### config.mk
export PLATFORM = ihp-sg13g2
export DESIGN_NAME = icode_fetch
export DESIGN_NICKNAME = d
export VERILOG_FILES = /design/src/rtl/icode_fetch.sv
export SDC_FILE = /design/constraint.sdc
export NUM_CORES = 1
export LEC_CHECK = 0
export BUFFER_PORTS_ARGS = -buffer_cell sg13g2_buf_2
export CAP_MARGIN = 30
export CORE_MARGIN = 24
export CORE_UTILIZATION = 45
export CTS_BUF_LIST = sg13g2_buf_4 sg13g2_buf_8
export CTS_CLUSTER_DIAMETER = 80
export CTS_CLUSTER_SIZE = 8
export DETAILED_ROUTE_END_ITERATION = 6
export PLACE_DENSITY = 0.69
export SYNTH_ARGS = -nofsm -noshare
export SYNTH_HDL_FRONTEND = slang
export SYNTH_SLANG_ARGS = --single-unit
### constraint.sdc
create_clock -name clk -period 1.25 [get_ports clk]
set_input_delay 0.3125 -clock clk [delete_from_list [all_inputs] [get_ports clk]]
set_output_delay 0.3125 -clock clk [all_outputs]
set_load 0.005 [all_outputs]
### src/rtl/icode_fetch.sv
// -----------------------------------------------------------------------------
// icode_fetch
//
// Instruction fetch stage that feeds the ICODE input of lu_processor.
// It holds a small run-time loadable instruction memory, a wrapping program
// counter and a prefetch FIFO. When the FIFO is empty the block drives NOP_CODE,
// so the consumer never sees a stale instruction.
//
// Ports
//   clk          in   1   clock; all state changes on the rising edge
//   rst          in   1   asynchronous reset, active-high
//   en           in   1   fetch enable
//   prog_we      in   1   instruction memory write strobe
//   prog_addr    in   AW  instruction memory write address
//   prog_data    in   IW  instruction memory write data
//   jmp_valid    in   1   redirect request (highest priority)
//   jmp_addr     in   AW  redirect target
//   icode_ready  in   1   consumer accepts the head word this cycle
//   icode_valid  out  1   head word valid (FIFO non-empty)
//   ICODE        out  IW  head word when valid, NOP_CODE otherwise
//   pc_out       out  AW  address of the head word, 0 when empty
//   halted       out  1   fetch stopped on a HALT_CODE word
// -----------------------------------------------------------------------------
module icode_fetch #(
  parameter int              IW        = 8,
  parameter int              AW        = 4,
  parameter int              FD        = 4,
  parameter logic [IW-1:0]   NOP_CODE  = 8'h00,
  parameter logic [IW-1:0]   HALT_CODE = 8'hFF
) (
  input  logic          clk,
  input  logic          rst,
  input  logic          en,
  input  logic          prog_we,
  input  logic [AW-1:0] prog_addr,
  input  logic [IW-1:0] prog_data,
  input  logic          jmp_valid,
  input  logic [AW-1:0] jmp_addr,
  input  logic          icode_ready,
  output logic          icode_valid,
  output logic [IW-1:0] ICODE,
  output logic [AW-1:0] pc_out,
  output logic          halted
);

  localparam int             DEPTH  = 1 << AW;
  localparam int             PW     = $clog2(FD);
  localparam int             CW     = PW + 1;
  localparam logic [CW-1:0]  FD_CNT = CW'(FD);

  localparam logic [1:0] ST_IDLE  = 2'd0;
  localparam logic [1:0] ST_FETCH = 2'd1;
  localparam logic [1:0] ST_HALT  = 2'd2;

  // ---------------------------------------------------------------------------
  // State
  // ---------------------------------------------------------------------------
  logic [1:0]    state_q, state_d;
  logic [AW-1:0] pc_q, pc_d;
  logic [PW-1:0] wp_q, wp_d;
  logic [PW-1:0] rp_q, rp_d;
  logic [CW-1:0] count_q, count_d;

  // Instruction memory and FIFO storage carry no reset; only the pointers and
  // the count decide what is valid.
  logic [IW-1:0] mem_q       [DEPTH];
  logic [IW-1:0] fifo_data_q [FD];
  logic [AW-1:0] fifo_addr_q [FD];

  logic          fifo_empty;
  logic          issue;
  logic          push;
  logic          pop;
  logic [IW-1:0] rd_word;
  logic          rd_is_halt;

  // ---------------------------------------------------------------------------
  // Read issue / push / pop
  // ---------------------------------------------------------------------------
  // The synchronous read lands directly in the FIFO slot at the edge that ends
  // the issuing cycle. That gives the one-cycle fetch latency, and it means no
  // read is ever outstanding across an edge, so the in-flight term of the room
  // check is always zero and the count alone bounds issue.
  // Reading the array before the write port updates it at the same edge gives
  // read-first behaviour on a same-address collision.
  always_comb begin
    fifo_empty = (count_q == '0);
    rd_word    = mem_q[pc_q];
    rd_is_halt = (rd_word == HALT_CODE);
    issue      = en && (state_q != ST_HALT) && !jmp_valid && (count_q < FD_CNT);
    push       = issue;
    // A jump flushes the FIFO, so a pop requested in the same cycle is dropped.
    pop        = !fifo_empty && icode_ready && !jmp_valid;
  end

  // ---------------------------------------------------------------------------
  // Next-state logic
  // ---------------------------------------------------------------------------
  always_comb begin
    state_d = state_q;
    pc_d    = pc_q;
    wp_d    = wp_q;
    rp_d    = rp_q;
    count_d = count_q;

    if (jmp_valid) begin
      // Redirect: new pc, empty FIFO, and leave HALT.
      pc_d    = jmp_addr;
      wp_d    = '0;
      rp_d    = '0;
      count_d = '0;
      state_d = en ? ST_FETCH : ST_IDLE;
    end else begin
      if (issue) begin
        pc_d = pc_q + AW'(1);
      end
      if (push) begin
        wp_d = wp_q + PW'(1);
      end
      if (pop) begin
        rp_d = rp_q + PW'(1);
      end
      case ({push, pop})
        2'b10:   count_d = count_q + CW'(1);
        2'b01:   count_d = count_q - CW'(1);
        default: count_d = count_q;
      endcase

      case (state_q)
        ST_IDLE: begin
          if (push && rd_is_halt) begin
            state_d = ST_HALT;
          end else if (en) begin
            state_d = ST_FETCH;
          end
        end
        ST_FETCH: begin
          // The HALT word enters the FIFO at this edge; nothing is read after it.
          if (push && rd_is_halt) begin
            state_d = ST_HALT;
          end else if (!en) begin
            state_d = ST_IDLE;
          end
        end
        ST_HALT: begin
          state_d = ST_HALT;
        end
        default: begin
          state_d = ST_IDLE;
        end
      endcase
    end
  end

  // ---------------------------------------------------------------------------
  // Control registers
  // ---------------------------------------------------------------------------
  always_ff @(posedge clk or posedge rst) begin
    if (rst) begin
      state_q <= ST_IDLE;
      pc_q    <= '0;
      wp_q    <= '0;
      rp_q    <= '0;
      count_q <= '0;
    end else begin
      state_q <= state_d;
      pc_q    <= pc_d;
      wp_q    <= wp_d;
      rp_q    <= rp_d;
      count_q <= count_d;
    end
  end

  // ---------------------------------------------------------------------------
  // Instruction memory write port (independent of fetch activity)
  // ---------------------------------------------------------------------------
  always_ff @(posedge clk) begin
    if (prog_we) begin
      mem_q[prog_addr] <= prog_data;
    end
  end

  // ---------------------------------------------------------------------------
  // FIFO storage: each entry keeps the word and the address it came from
  // ---------------------------------------------------------------------------
  always_ff @(posedge clk) begin
    if (push && !rst) begin
      fifo_data_q[wp_q] <= rd_word;
      fifo_addr_q[wp_q] <= pc_q;
    end
  end

  // ---------------------------------------------------------------------------
  // Outputs: driven from registers only, never from inputs
  // ---------------------------------------------------------------------------
  always_comb begin
    icode_valid = !fifo_empty;
    ICODE       = fifo_empty ? NOP_CODE : fifo_data_q[rp_q];
    pc_out      = fifo_empty ? '0 : fifo_addr_q[rp_q];
    halted      = (state_q == ST_HALT);
  end

endmodule

# Word level (Yosys, flattened, before mapping)
# Memories as Yosys holds them, arrays and structs flattened.
# Cells that the tools add are included.
# op_classes
addsub	5
n_lt_le_gt_ge	1
eq_ne	8
mux	21
reduce_logical	16
# ops
op	count
2-to-1 mux 2 bit	9
2-to-1 mux 4 bit	3
equality test 8 bit (second input constant)	1
2-to-1 mux 8 bit	1
!= test 4 bit (second input constant)	2
logical AND 1 bit	7
one-hot mux 2 bit (3 select lines)	1
one-hot mux 3 bit (2 select lines)	1
2-to-1 mux 1 bit	5
adder 2 x 1 -> 2 bit (second input constant)	2
adder 4 x 1 -> 4 bit (second input constant)	1
equality test 2 x 1 -> 1 bit (second input constant)	2
equality test 2 bit (second input constant)	2
nonzero test 2 bit	2
adder 3 x 1 -> 3 bit (second input constant)	1
logical NOT 1 bit	3
logical NOT 3 bit	1
< comparator 3 bit (second input constant)	1
2-to-1 mux 3 bit	1
nonzero test 3 bit	1
subtractor 3 x 1 -> 3 bit (second input constant)	1
logical NOT 2 bit	1
!= test 2 bit (second input constant)	1
AND reduction 2 bit	1
# totals
register_bits	13
ram_bits	176
output_inout_bits	14
elab_cells	59
mem_count	3
# memory_table
memory	words	word_bits	read_ports	rd_ports_with_merged_regs	wr	line	text
mem_q	16	8	1	0	1	66	logic [IW-1:0] mem_q [DEPTH];
fifo_data_q	4	8	1	0	1	67	logic [IW-1:0] fifo_data_q [FD];
fifo_addr_q	4	4	1	0	1	68	logic [AW-1:0] fifo_addr_q [FD];

# Longest topological paths before layout
# Gate-level depths: netlist of run 1.
# logic_depth
depth_word	8
depth_mapped	10
ltp_nobuf	6

# Least setup slack after synthesis of run 1
# No wires, ideal clock.
# synth_timing
kind	register -> register
startpoint	register pc_q[0]
endpoint	register state_q[1]
t_arrival_ns	1.197
required_ns	1.133
slack_ns	-0.064
stages_incl_launch_ff	10
synth_period_minus_slack_ns	1.314
path_cell_list	dfrbpq_1 buf_16 buf_16 mux4_1 a22oi_1 and2_1 buf_4 or4_1 a221oi_1 a21o_1
# synth_between
elab_chain_len	6
word_cells_on_any_way	10
cone_classes	eq/ne: 3; mux: 4; reduce/logical: 2; memory: 1
# synth_rtl
item	line	text
start, declared	59	logic [AW-1:0] pc_q, pc_d;
start signal, assigned	167	pc_q <= pc_d;
memory read (16 x 8 bit) *	-	
equality test 8 bit *	89	rd_is_halt = (rd_word == HALT_CODE);
logical AND 1 bit *	131, 139	
2-to-1 mux 2 bit, on equally long branches	139, 131	
one-hot mux 2 bit (3 select lines)	129	case (state_q)
2-to-1 mux 2 bit	106	if (jmp_valid) begin
end signal, assigned	166	state_q <= state_d;
end, declared	58	logic [1:0] state_q, state_d;
# Mark *: on every way between the ends. The rest lies on a longest branch, timed or not.
# A chain may end at the register's enable or synchronous reset.

# Final worst setup path of run 1
# layout_timing
startpoint	register pc_q[1]
endpoint	register state_q[1]
# The elaborated chain is that of the path after synthesis.

==> run summary, run 1 <==
The flow ran to the end, but the final reports show violations. The final reports fail on fanout limit, setup timing. By area the synthesized netlist is led by dfrbpq_1 (57%), mux2_1 (16%), mux4_1 (9.1%). At the worst endpoint, the required time is 1.44 ns. TritonCTS built the clock tree. The final critical-path setup slack is -0.172 ns, and the number of buffers and inverters on the critical path is 1.

On the final layout, the worst clock skew is 0.00601 ns. The pin count of the biggest net entering global routing is 17. Summing the sequential cell areas from Yosys gives 57.0% of the chip area. For the length of routed Metal3 wiring, the log shows 11,900 um. For this design, the sink count on the clock tree is 189. Derived from the worst setup path, the maximum achievable clock frequency is 703 MHz. The mean cell area of the mapped netlist is 24.2 um^2.

The tools report the number of buffers created by CTS as 49. The highest routed metal layer was Metal5. Share of cell area taken by muxes after synthesis: 25.4%. Across the VDD grid, the largest voltage drop is 14,800 uV. Across every metal layer, demand over resource in global routing totals 6.48%. Post-synthesis xor/xnor area fraction: 0.893%.

After the flow finishes, the layout carries non-filler instances totaling 1,004. The critical path goes through buf_8 > mux4_1 > mux2_1 > a22oi_1 > or4_1 > a221oi_1 > a21o_1. The floorplan step set the die width to 238 um. The post-synthesis simple-gate area fraction works out to 7.23%.

After detailed routing, the average wire length per cell comes to 27.6 um. The max-slew violation count is 0, and the count of H-tree levels built during CTS is 5. Routability-driven placement finished with a final weighted congestion of 0.473. The combined area of all synthesized cells is 16,300 um^2, and the number of synthesis warnings is 1. The master of the slowest instance on the critical path was mux4_1. The count of input and output buffers is 35. The critical path's largest stage delay is 0.23 ns, and the number of buffers on the longest clock path is 3. After synthesis, the largest family of logic cells by area is multiplexers. The area of the die was 56,700 um^2. Top cell type by total area after synthesis: dfrbpq_1. The fraction of the cycle the final worst path needs is 114%. The global-route wire length before repair was 42,800 um. Final worst hold slack: 0.182 ns.

Synthesis inferred 189 register bits. The site row count was 49. The max-capacitance violation count is 0, and the detailed placement HPWL is 20,200 um. STA classifies the critical path startpoint as a flop. Max-fanout violation count: 1.

The run gives 1,024 as the post-layout net count. The worst setup path is captured at a flop. Once the floorplan was initialized, standard cells occupied 46.3% of the core.

After synthesis, the netlist uses 33 different library cells. The tools report the number of tap cells inserted as 0. After global routing the overflow that remains totals 0. The logs give 0 for the hold violation total from the final report and 0 for the final routed DRC violation total.

Setup repair after global routing could not meet its margin everywhere. After layout, the minimum clock period comes to 1.42 ns. The cell family contributing the most delay on the critical path is compound AO/OA/AOI/OAI gates. In this run, placement finished with an instance count of 926. The total power per unit cell area is 885 nW/um^2, and the wire length after detailed routing is 27,700 um. After clock tree synthesis, the clock-pin slew on the worst setup and hold paths is 0.03 ns.

The violation count after the first detailed-route iteration came out at 236. For the final setup violation count, the log shows 19. In the synthesized netlist, the number of instances is 673.

The antenna cell count came out at 0. For flop-to-flop paths, the worst setup slack is -0.17 ns. The post-synthesis compound-gate area fraction works out to 4.35%. For this run, the detailed router's first-pass iteration total came to 4. For the count of nets left with antenna violations after detail routing, the log shows 0.

The area fraction of the dominant cell type after synthesis was 57.0%. The routed length on Metal4 came out at 1090 um. The proportion of layout cells with a drive suffix above 1 is 17.2%. By startpoint and endpoint, the worst setup path is classified as reg2reg. The library cell used most frequently in the layout, excluding fill and tap cells, is dfrbpq_1. The detailed router placed 5,711 vias in this run. Class of the worst hold path: in2reg. The floorplan step set the die height to 238 um. Clock tree root driver cell: buf_8. The clock reaches the later pin of the worst-skew pair after 0.31 ns. For the pin with the worst max-slew slack, the measured transition is 0.230 ns. In the routed layout, each cell is associated on average with a via count of 5.69. The logs give 36 for the number of ports placed on the die boundary and 1.61 ns for the arrival time of data at the critical path endpoint. Headroom to the max-slew limit came out at 90.8%. In the layout the commonest cells are dfrbpq_1 (184), tiehi (176), mux2_1 (145). The static power due to leakage came out at 1080 nW. Hold repair after CTS inserted 0 buffers. In this run the standard cell core region covers 35,100 um^2. Along the worst path, the maximum fanout reaches 5. The via count of the first global-routing pass was 6,117; the wire length on Metal2 was 14,600 um.

For the number of antenna violations at the first check in global routing, the log shows 0. The area growth from synthesis to layout is 24.2%.
## through the flow
stage	util, %	setup slack, ns	instance area (um^2)	TNS [ns]	power, mW
floorplan	-	-0.0495	17500	-0.0591	12.3
global placement	52.8	-0.262	18500	-1.96	13.1
detailed placement	52.8	-0.285	18500	-2.85	13.1
CTS	56.9	-0.174	20000	-2.00	17.9
global route	57.5	-0.229	20200	-3.93	18.5
finish	57.5	-0.172	20200	-1.64	17.9
## sequential cells by signal, indices dropped and copies added, names as in the netlist
signal / flops
count_q: 3
fifo_addr_q: 16
fifo_data_q: 32
mem_q: 128
pc_q: 4
rp_q: 2
state_q: 2
wp_q: 2
## synth_stat cells, drive strengths merged
| cell | number |
|---|---|
| a21oi | 3 |
| nor4 | 3 |
| or2 | 1 |
| a221oi | 5 |
| tiehi | 1 |
| or3 | 1 |
| inv | 4 |
| a21o | 2 |
| nand2b | 14 |
| dfrbpq | 189 |
| nand3 | 10 |
| nor3 | 6 |
| xnor2 | 6 |
| and4 | 1 |
| o21ai | 51 |
| or4 | 1 |
| xor2 | 4 |
| nor2 | 21 |
| nand2 | 48 |
| nor2b | 9 |
| and2 | 20 |
| nand3b | 3 |
| buf | 74 |
| a22oi | 11 |
| mux2 | 146 |
| mux4 | 39 |
## power breakdown
group          internal, mW  switching [mW]
clock                  2.88            1.73
combinational          1.71            1.03
sequential             10.0           0.500
total                  14.6            3.26
## routing by layer
metal | GRT usage (%) | up-vias
Metal1 | - | 3065
Metal2 | 16.1 | 2526
Metal3 | 10.4 | 115
Metal4 | 0 | 5
Metal5 | 0 | -
## final timing paths
path,cells past startpoint,startpoint,endpoint
max,7,pc_q[1],state_q[1]
min,3,jmp_addr[1],pc_q[1]
max reg2reg,7,pc_q[1],state_q[1]
min reg2reg,2,fifo_data_q[0][1],fifo_data_q[0][1]
max in group asynchronous,3,rst,pc_q[2]
min in group asynchronous,2,rst,count_q[2]
## area by class of cell
type                    instances  area, um^2
inverters                       4        21.8
repair buffers                177        2250
flip-flops and latches        189        9270
tie cells                     176        1280
fillers                      1790       14900
clock buffers                  49        1160
multi-input cells             405        6200
clock inverters                 4        21.8
## logic make-up (layout without fill, tap and decap cells)
logic type	after synthesis	count (layout)
other	1	176
multiplexers	185	185
AND/OR/NAND/NOR	138	138
buffers and inverters	78	234
XOR/XNOR	10	10
flip-flops	189	189
AO/OA/AOI/OAI	72	72
## tightest hold or removal path, stage by stage
cell and delay, ns:
buf_2 0.06, nand2_1 0.04, o21ai_1 0.04
## repair_timing
action	CTS	global route
endpoints found under the setup margin	36	61
pin swaps	16	16
endpoints found under the hold margin	0	0
setup buffers	11	17
gates cloned	0	0
resized for setup	32	13
No activity file was read; power rests on OpenSTA's default activity.
==> run 2, diff against run 1 <==
--- a/config.mk
+++ b/config.mk
@@ -13,7 +13,7 @@
 export CTS_CLUSTER_DIAMETER = 80
 export CTS_CLUSTER_SIZE = 8
 export DETAILED_ROUTE_END_ITERATION = 6
-export PLACE_DENSITY = 0.69
+export PLACE_DENSITY = 0.66
 export SYNTH_ARGS = -nofsm -noshare
 export SYNTH_HDL_FRONTEND = slang
 export SYNTH_SLANG_ARGS = --single-unit
==> constraint.sdc (replaced) <==
create_clock -name clk -period 1.62 [get_ports clk]
set_input_delay 0.405 -clock clk [delete_from_list [all_inputs] [get_ports clk]]
set_output_delay 0.405 -clock clk [all_outputs]
set_load 0.005 [all_outputs]
==> run 2 against run 1 <==
The run ends with fanout limit unresolved. Via count is 3.6% lower. Global-route usage is 0.070 points higher. Sequential power is 23% lower. Clock power is 23% lower. Worst setup slack better by 0.28 ns. Largest power group unchanged. Highest routed layer is now Metal4.
==> run summary, run 2 (same netlist as run 1, synthesis figures left out) <==
The multi-input combinational cells in the finished layout cover a total of 6170 um^2. Largest vdd supply drop: 11,000 uV. After detailed routing, the average wire length per cell comes to 29.1 um. The logs give 27,900 um for the wire length after detailed routing and 189 for the clock sink count. TritonCTS built the clock tree. The number of buffers on the longest clock path was 3; the die span in x was 238 um.

The final critical delay including setup and external delays came out at 1.51 ns. The initialized floorplan defines 49 standard-cell rows. The layout has 1,853 filler cells. 0 antenna diodes ended up in the layout. In the layout the commonest cells are dfrbpq_1 (188), tiehi (176), mux2_1 (146). Traced cell by cell, the critical path runs through buf_1 > mux4_1 > mux2_1 > a22oi_1 > or4_1 > a221oi_1 > buf_2 > a21o_1. The clock reaches the later pin of the worst-skew pair after 0.31 ns. Entering global routing, the biggest net connects 17 pins. The area of the placeable core is 35,100 um^2, and the area growth from synthesis to layout is 17.4%.

The ratio of routed vias to standard cells was 5.74. The static power due to leakage came out at 1120 nW. After detailed routing, the wire length on Metal2 is 15,600 um. The hold violation total from the final report is 0.

The transition time at the pin with the least slew margin works out to 0.271 ns. The checks that failed: fanout limit. The run finished, with violations left.

The routed layout has 5,507 vias. The max-capacitance violation count was 0; the max-slew violation count was 0. In this run the tool buffered the top-level ports with 35 buffer cells. The number of tap cells inserted was 0. Proportion of layout cells with a drive suffix above 1: 12.3%. Clock tree root driver cell: buf_8. The run gives 49 as the number of buffers created by CTS. In the final layout, the registers with the most flip-flops are mem_q (128), fifo_data_q (32), fifo_addr_q (16). The final estimated routing congestion in global placement came out at 0.468.

Once layout is complete, the utilization of the core stands at 54.3%. The worst path uses 93.3% of the clock period. The run gives 1 as the max-fanout violation count.

The count of H-tree levels built during CTS is 5. For this run, the slowest stage of the critical path takes 0.26 ns. At the worst endpoint, the arrival time is 1.70 ns.

The final setup violation count was 0. The class of the worst hold path was in2reg. For this block, the initial DRC count from the detailed router was 267. For this design, the slowest cell found on the critical path is or4_1. Summed over all nets, the half-perimeter wirelength after detailed placement is 21,100 um.

The leading cell type in the layout, fill and taps excluded was dfrbpq_1. The run gives 662 MHz as the highest achievable clock rate. By startpoint and endpoint, the worst setup path is classified as reg2reg. 36 I/O pins were placed.

Data on the critical path is required at its endpoint by 1.81 ns. The number of antenna violations at the first check in global routing came out at 0. The routed length on Metal4 was 443 um; the final worst hold slack was 0.276 ns. In this run the tightest slew margin relative to its limit is 89.2%. The register with the most flip-flops in the layout has 128 of them. The run gives 4 as the number of detailed-routing iterations run before antenna repair. For the via count of the first global-routing pass, the log shows 6,145. The CTS clock-pin slew for the worst setup and hold paths works out to 0.03 ns. Setup repair after global routing left no endpoint under its margin. The worst clock skew came out at 0.00790 ns. The die is 238 um tall. Count of nets left with antenna violations after detail routing: 0. The length of routed Metal3 wiring is 11,900 um. After the last flow step, the layout net total stands at 981.

Of all nets on the critical path, the largest fanout is 4. The initial utilization of the core area, before any placement, comes to 46.3%. Across every metal layer, demand over resource in global routing totals 6.55%. For the final routed DRC violation total, the log shows 0.

The tools report the element type at the critical path start as a flop. The element type at the critical path end is a flop. The logs give 56,700 um^2 for the area of the die and 0.11 ns for the worst-case register-to-register setup slack. After global routing the overflow that remains totals 0. The total power per unit cell area works out to 706 nW/um^2. Setup total negative slack on the finished layout was measured at 0 ns. The first global-routing pass estimated 43,200 um of wire. The top register by number of flip-flops is mem_q. Summing all flip-flop and latch instances after layout gives 9260 um^2.
-- run 2: worst max-delay path: cells and delay by family, from the launching register on --
kind / cells / cell delay [ns]
flip-flops: 1 / 0.23
AO/OA/AOI/OAI: 3 / 0.28
multiplexers: 2 / 0.32
buffers and inverters: 2 / 0.31
AND/OR/NAND/NOR: 1 / 0.26
-- run 2: final cells by class --
type / instances / share of cell area, %
inverters: 4 / 0.114
clock buffers: 49 / 6.06
flip-flops and latches: 189 / 48.5
repair buffers: 134 / 6.22
multi-input cells: 405 / 32.3
tie cells: 176 / 6.69
clock inverters: 3 / 0.0856
-- run 2: layer usage --
layer	up-vias	track usage [%]	share of wire (%)
Metal1	2985	-	-
Metal2	2469	16.2	56
Metal3	53	10.5	43
Metal4	0	0	1.6
Metal5	-	0	0
-- run 2: worst paths after layout --
check,cells past startpoint,from,end
max,8,pc_q[1],state_q[1]
min,3,jmp_addr[2],pc_q[2]
max reg2reg,8,pc_q[1],state_q[1]
min reg2reg,2,fifo_data_q[0][4],fifo_data_q[0][4]
max in group asynchronous,3,rst,state_q[1]
min in group asynchronous,2,rst,count_q[1]
-- run 2: what timing repair did --
item / CTS / global route
setup buffers: 1 / 0
setup endpoints to repair: 1 / 13
pin swaps: 1 / 3
gates resized for setup: 0 / 7
hold buffers: 0 / 0
-- run 2: where the power goes --
part	internal (mW)	switching, mW
registers	7.73	0.395
logic	1.09	0.735
clock network	2.22	1.31
-- run 2: stage by stage --
stage | setup slack [ns] | power, mW | cells | instance area, um^2
finish | 0.109 | 13.5 | 960 | 19100
global route | 0.00680 | 14.0 | 960 | 19100
CTS | 0.0167 | 13.5 | 960 | 19100
detailed placement | 0.0131 | 10.0 | 907 | 17900
global placement | 0.0420 | 9.91 | 907 | 17900
floorplan | 0.298 | 9.52 | 848 | 17500
==> run 3, diff against run 2 <==
--- a/config.mk
+++ b/config.mk
@@ -13,7 +13,8 @@
 export CTS_CLUSTER_DIAMETER = 80
 export CTS_CLUSTER_SIZE = 8
 export DETAILED_ROUTE_END_ITERATION = 6
-export PLACE_DENSITY = 0.66
+export HOLD_SLACK_MARGIN = 0.05
+export PLACE_DENSITY = 0.69
 export SYNTH_ARGS = -nofsm -noshare
 export SYNTH_HDL_FRONTEND = slang
 export SYNTH_SLANG_ARGS = --single-unit
==> constraint.sdc (replaced) <==
create_clock -name clk -period 1.3 [get_ports clk]
set_input_delay 0.325 -clock clk [delete_from_list [all_inputs] [get_ports clk]]
set_output_delay 0.325 -clock clk [all_outputs]
set_load 0.005 [all_outputs]
==> run 3 against run 2 <==
The run ends with fanout limit, setup timing unresolved. Non-clock buffer count is 30 higher. Critical endpoint unchanged. Clock-buffer cell count stayed put. First-iteration DRC count down 19%. Sequential share of layout area shrank 1.9 points. Largest cell class unchanged. Worst setup slack worse by 0.21 ns. Critical path depth grew 2. Fmax rose by 7.8%. Utilization rose by 2.3 points. Wire length shrank 3.4%. Design area up 4.3%. Worst hold slack worse by 0.087 ns. Critical path type unchanged.
==> run summary, run 3 (same netlist as run 1, synthesis figures left out) <==
For this design the ratio of total power to cell area is 854 nW/um^2. The ratio of routed vias to standard cells works out to 5.61. The run gives 91.7% as the headroom to the max-slew limit.

The global-route wire length before repair is 41,900 um, and the count of input and output buffers is 35. mem_q holds more flip-flops than any other register. The fraction of the cycle the final worst path needs is 108%. The final setup violation count came out at 22. The logs give 17 for the pin count of the biggest net entering global routing and 6,033 for the via count of the first global-routing pass. The class of the worst hold path is in2reg. STA puts the critical path data required time at 1.49 ns. The initial utilization of the core area, before any placement, comes to 46.3%.

The static power due to leakage is 1100 nW, and the final critical delay including setup and external delays is 1.40 ns. In this run the most critical hold path is launched from jmp_addr[1]. In the final layout, the registers with the most flip-flops are mem_q (128), fifo_data_q (32), fifo_addr_q (16).

For this run, the total global-route usage over all layers was measured as 6.32%. The number of antenna violations at the first check in global routing is 0. The hold violation total from the final report came out at 0. Worst clock skew: 0.00584 ns. The root buffer cell chosen for the clock tree is buf_8. Dividing the detail-routed wire length by the instance count gives 27.2 um. The wire-length estimate of the detail-placed layout is 19,800 um. At the end of the flow the core is filled with cells to 56.7%. The critical path launch point was pc_q[0]. Element type at the critical path start: a flop. The pre-antenna-repair detailed-routing pass consisted of 4 iterations. The flow inserted 0 tap cells. For the worst setup path, the data arrival time is 1.59 ns. The proportion of layout cells with a drive suffix above 1 came out at 16.0%. Summed over all failing endpoints, the final setup total negative slack is -0.842 ns. TritonCTS built the clock tree. Leaving out fill and tap cells, the most frequent cell in the layout is dfrbpq_1. For the clock sink count, the log shows 189. In the layout the commonest cells are dfrbpq_1 (183), tiehi (176), mux2_1 (146). Relative to the synthesized area, the layout overhead comes to 22.4%. The detailed router placed 5,562 vias in this run. The flow ran to the end, but the final reports show violations. Timing would allow up to 713 MHz. The logs give 0 for the final routed DRC violation total and 35,100 um^2 for the area of the placeable core. No sink is reached through more buffers than the 3 on the longest clock path.

The transition time at the pin with the least slew margin is 0.209 ns, and the area of the die is 56,700 um^2. The routed design has 27,000 um of wire. The flip-flop count of the largest register after layout is 128, and the count of H-tree levels built during CTS is 5. Setup repair after global routing could not meet its margin everywhere. The source of the worst register-to-register timing path is pc_q[0]. The site row count was 49; the max-fanout violation count was 1. The congestion estimate from routability-driven global placement came to 0.474.

Max-slew violation count: 0. The biggest fanout along the worst timing path was 7; the aggregate global routing overflow was 0. The CTS clock-pin slew for the worst setup and hold paths is 0.03 ns. The sequential cells in the finished layout cover a total of 9270 um^2. The die span in x is 238 um. In this run the remaining antenna-violating nets after routing total 0. The tools report the final critical-path setup slack as -0.102 ns. The largest vdd supply drop was 36,200 uV.

The checks that failed: fanout limit, setup timing. The height of the die was 238 um; the post-layout net count was 1,011. The run gives 0.31 ns as the later-pin clock latency in the skew report.

The antenna cell count was 0. In the final layout, the multi-input gates occupy 6190 um^2. Across the run, the number of max-cap violations was 0. The critical path class is reg2reg. The quantity of hold-fixing buffers added after cts was 0; the number of ports placed on the die boundary was 36. The element type at the critical path end was a flop.

The filler cells instantiated in the layout total 1,782. For the total chip power, the log shows 17.0 mW. TritonCTS created 49 clock buffers. For the violation count after the first detailed-route iteration, the log shows 215.
run 3: cell types whose count changed in the layout (fill, tap and decap cells not counted), sizes merged:
| cell | before | now |
|---|---|---|
| buf | 183 | 213 |
| inv | 7 | 8 |
run 3: final timing paths:
kind | to | slack [ns] | cells after the start
hold / removal | pc_q[1] | 0.19 | 3
max in group asynchronous | wp_q[1] | 0.69 | 3
hold reg to reg | fifo_addr_q[2][3] | 0.28 | 2
setup reg to reg | state_q[1] | -0.10 | 10
setup / recovery | state_q[1] | -0.10 | 10
min in group asynchronous | count_q[1] | 0.42 | 2
run 3: cell type report:
cell class / instances / share of cell area [%]
Sequential cell: 189 / 46.6
Multi-Input combinational cell: 405 / 31.1
Timing Repair Buffer: 164 / 9.87
Tie cell: 176 / 6.42
Clock buffer: 49 / 5.81
Clock inverter: 4 / 0.109
Inverter: 4 / 0.109
run 3: layer usage:
metal   wire, um  track usage, %  vias up
Metal1         -               -     3055
Metal5         0               0        -
Metal4       589          0.0980        0
Metal2     14800            15.4     2445
Metal3     11600            10.3       62
run 3: timing repair:
| item | in CTS | in global routing |
|---|---|---|
| gates resized for setup | 20 | 6 |
| pin swaps | 18 | 14 |
| setup buffers | 9 | 7 |
| endpoints found under the setup margin | 32 | 34 |
run 3: worst max-delay path: stages, from the launching register on:
cell      delay, ns
dfrbpq_2       0.21
buf_16         0.09
buf_16         0.08
buf_16         0.07
buf_1          0.08
nand2b_1       0.05
o21ai_1        0.05
a221oi_1       0.19
a22oi_1        0.14
a221oi_1       0.18
a21o_1         0.14
run 3: where the power goes:
group	internal (mW)	switching [mW]	total (mW)
registers	9.63	0.481	10.1
logic	1.55	0.940	2.49
clock network	2.77	1.63	4.40
total	14.0	3.05	17.0
run 3: per-stage QoR:
step           std cells  instance area (um^2)  hold slack (ns)  setup slack [ns]
6_report             991                 19900            0.189            -0.102
5_1_grt              991                 19900            0.172            -0.193
4_1_cts              984                 19800            0.171           -0.0786
3_5_place_dp         922                 18400            0.275            -0.124
3_3_place_gp         922                 18400            0.271           -0.0917
2_1_floorplan        848                 17500            0.262         -0.000739
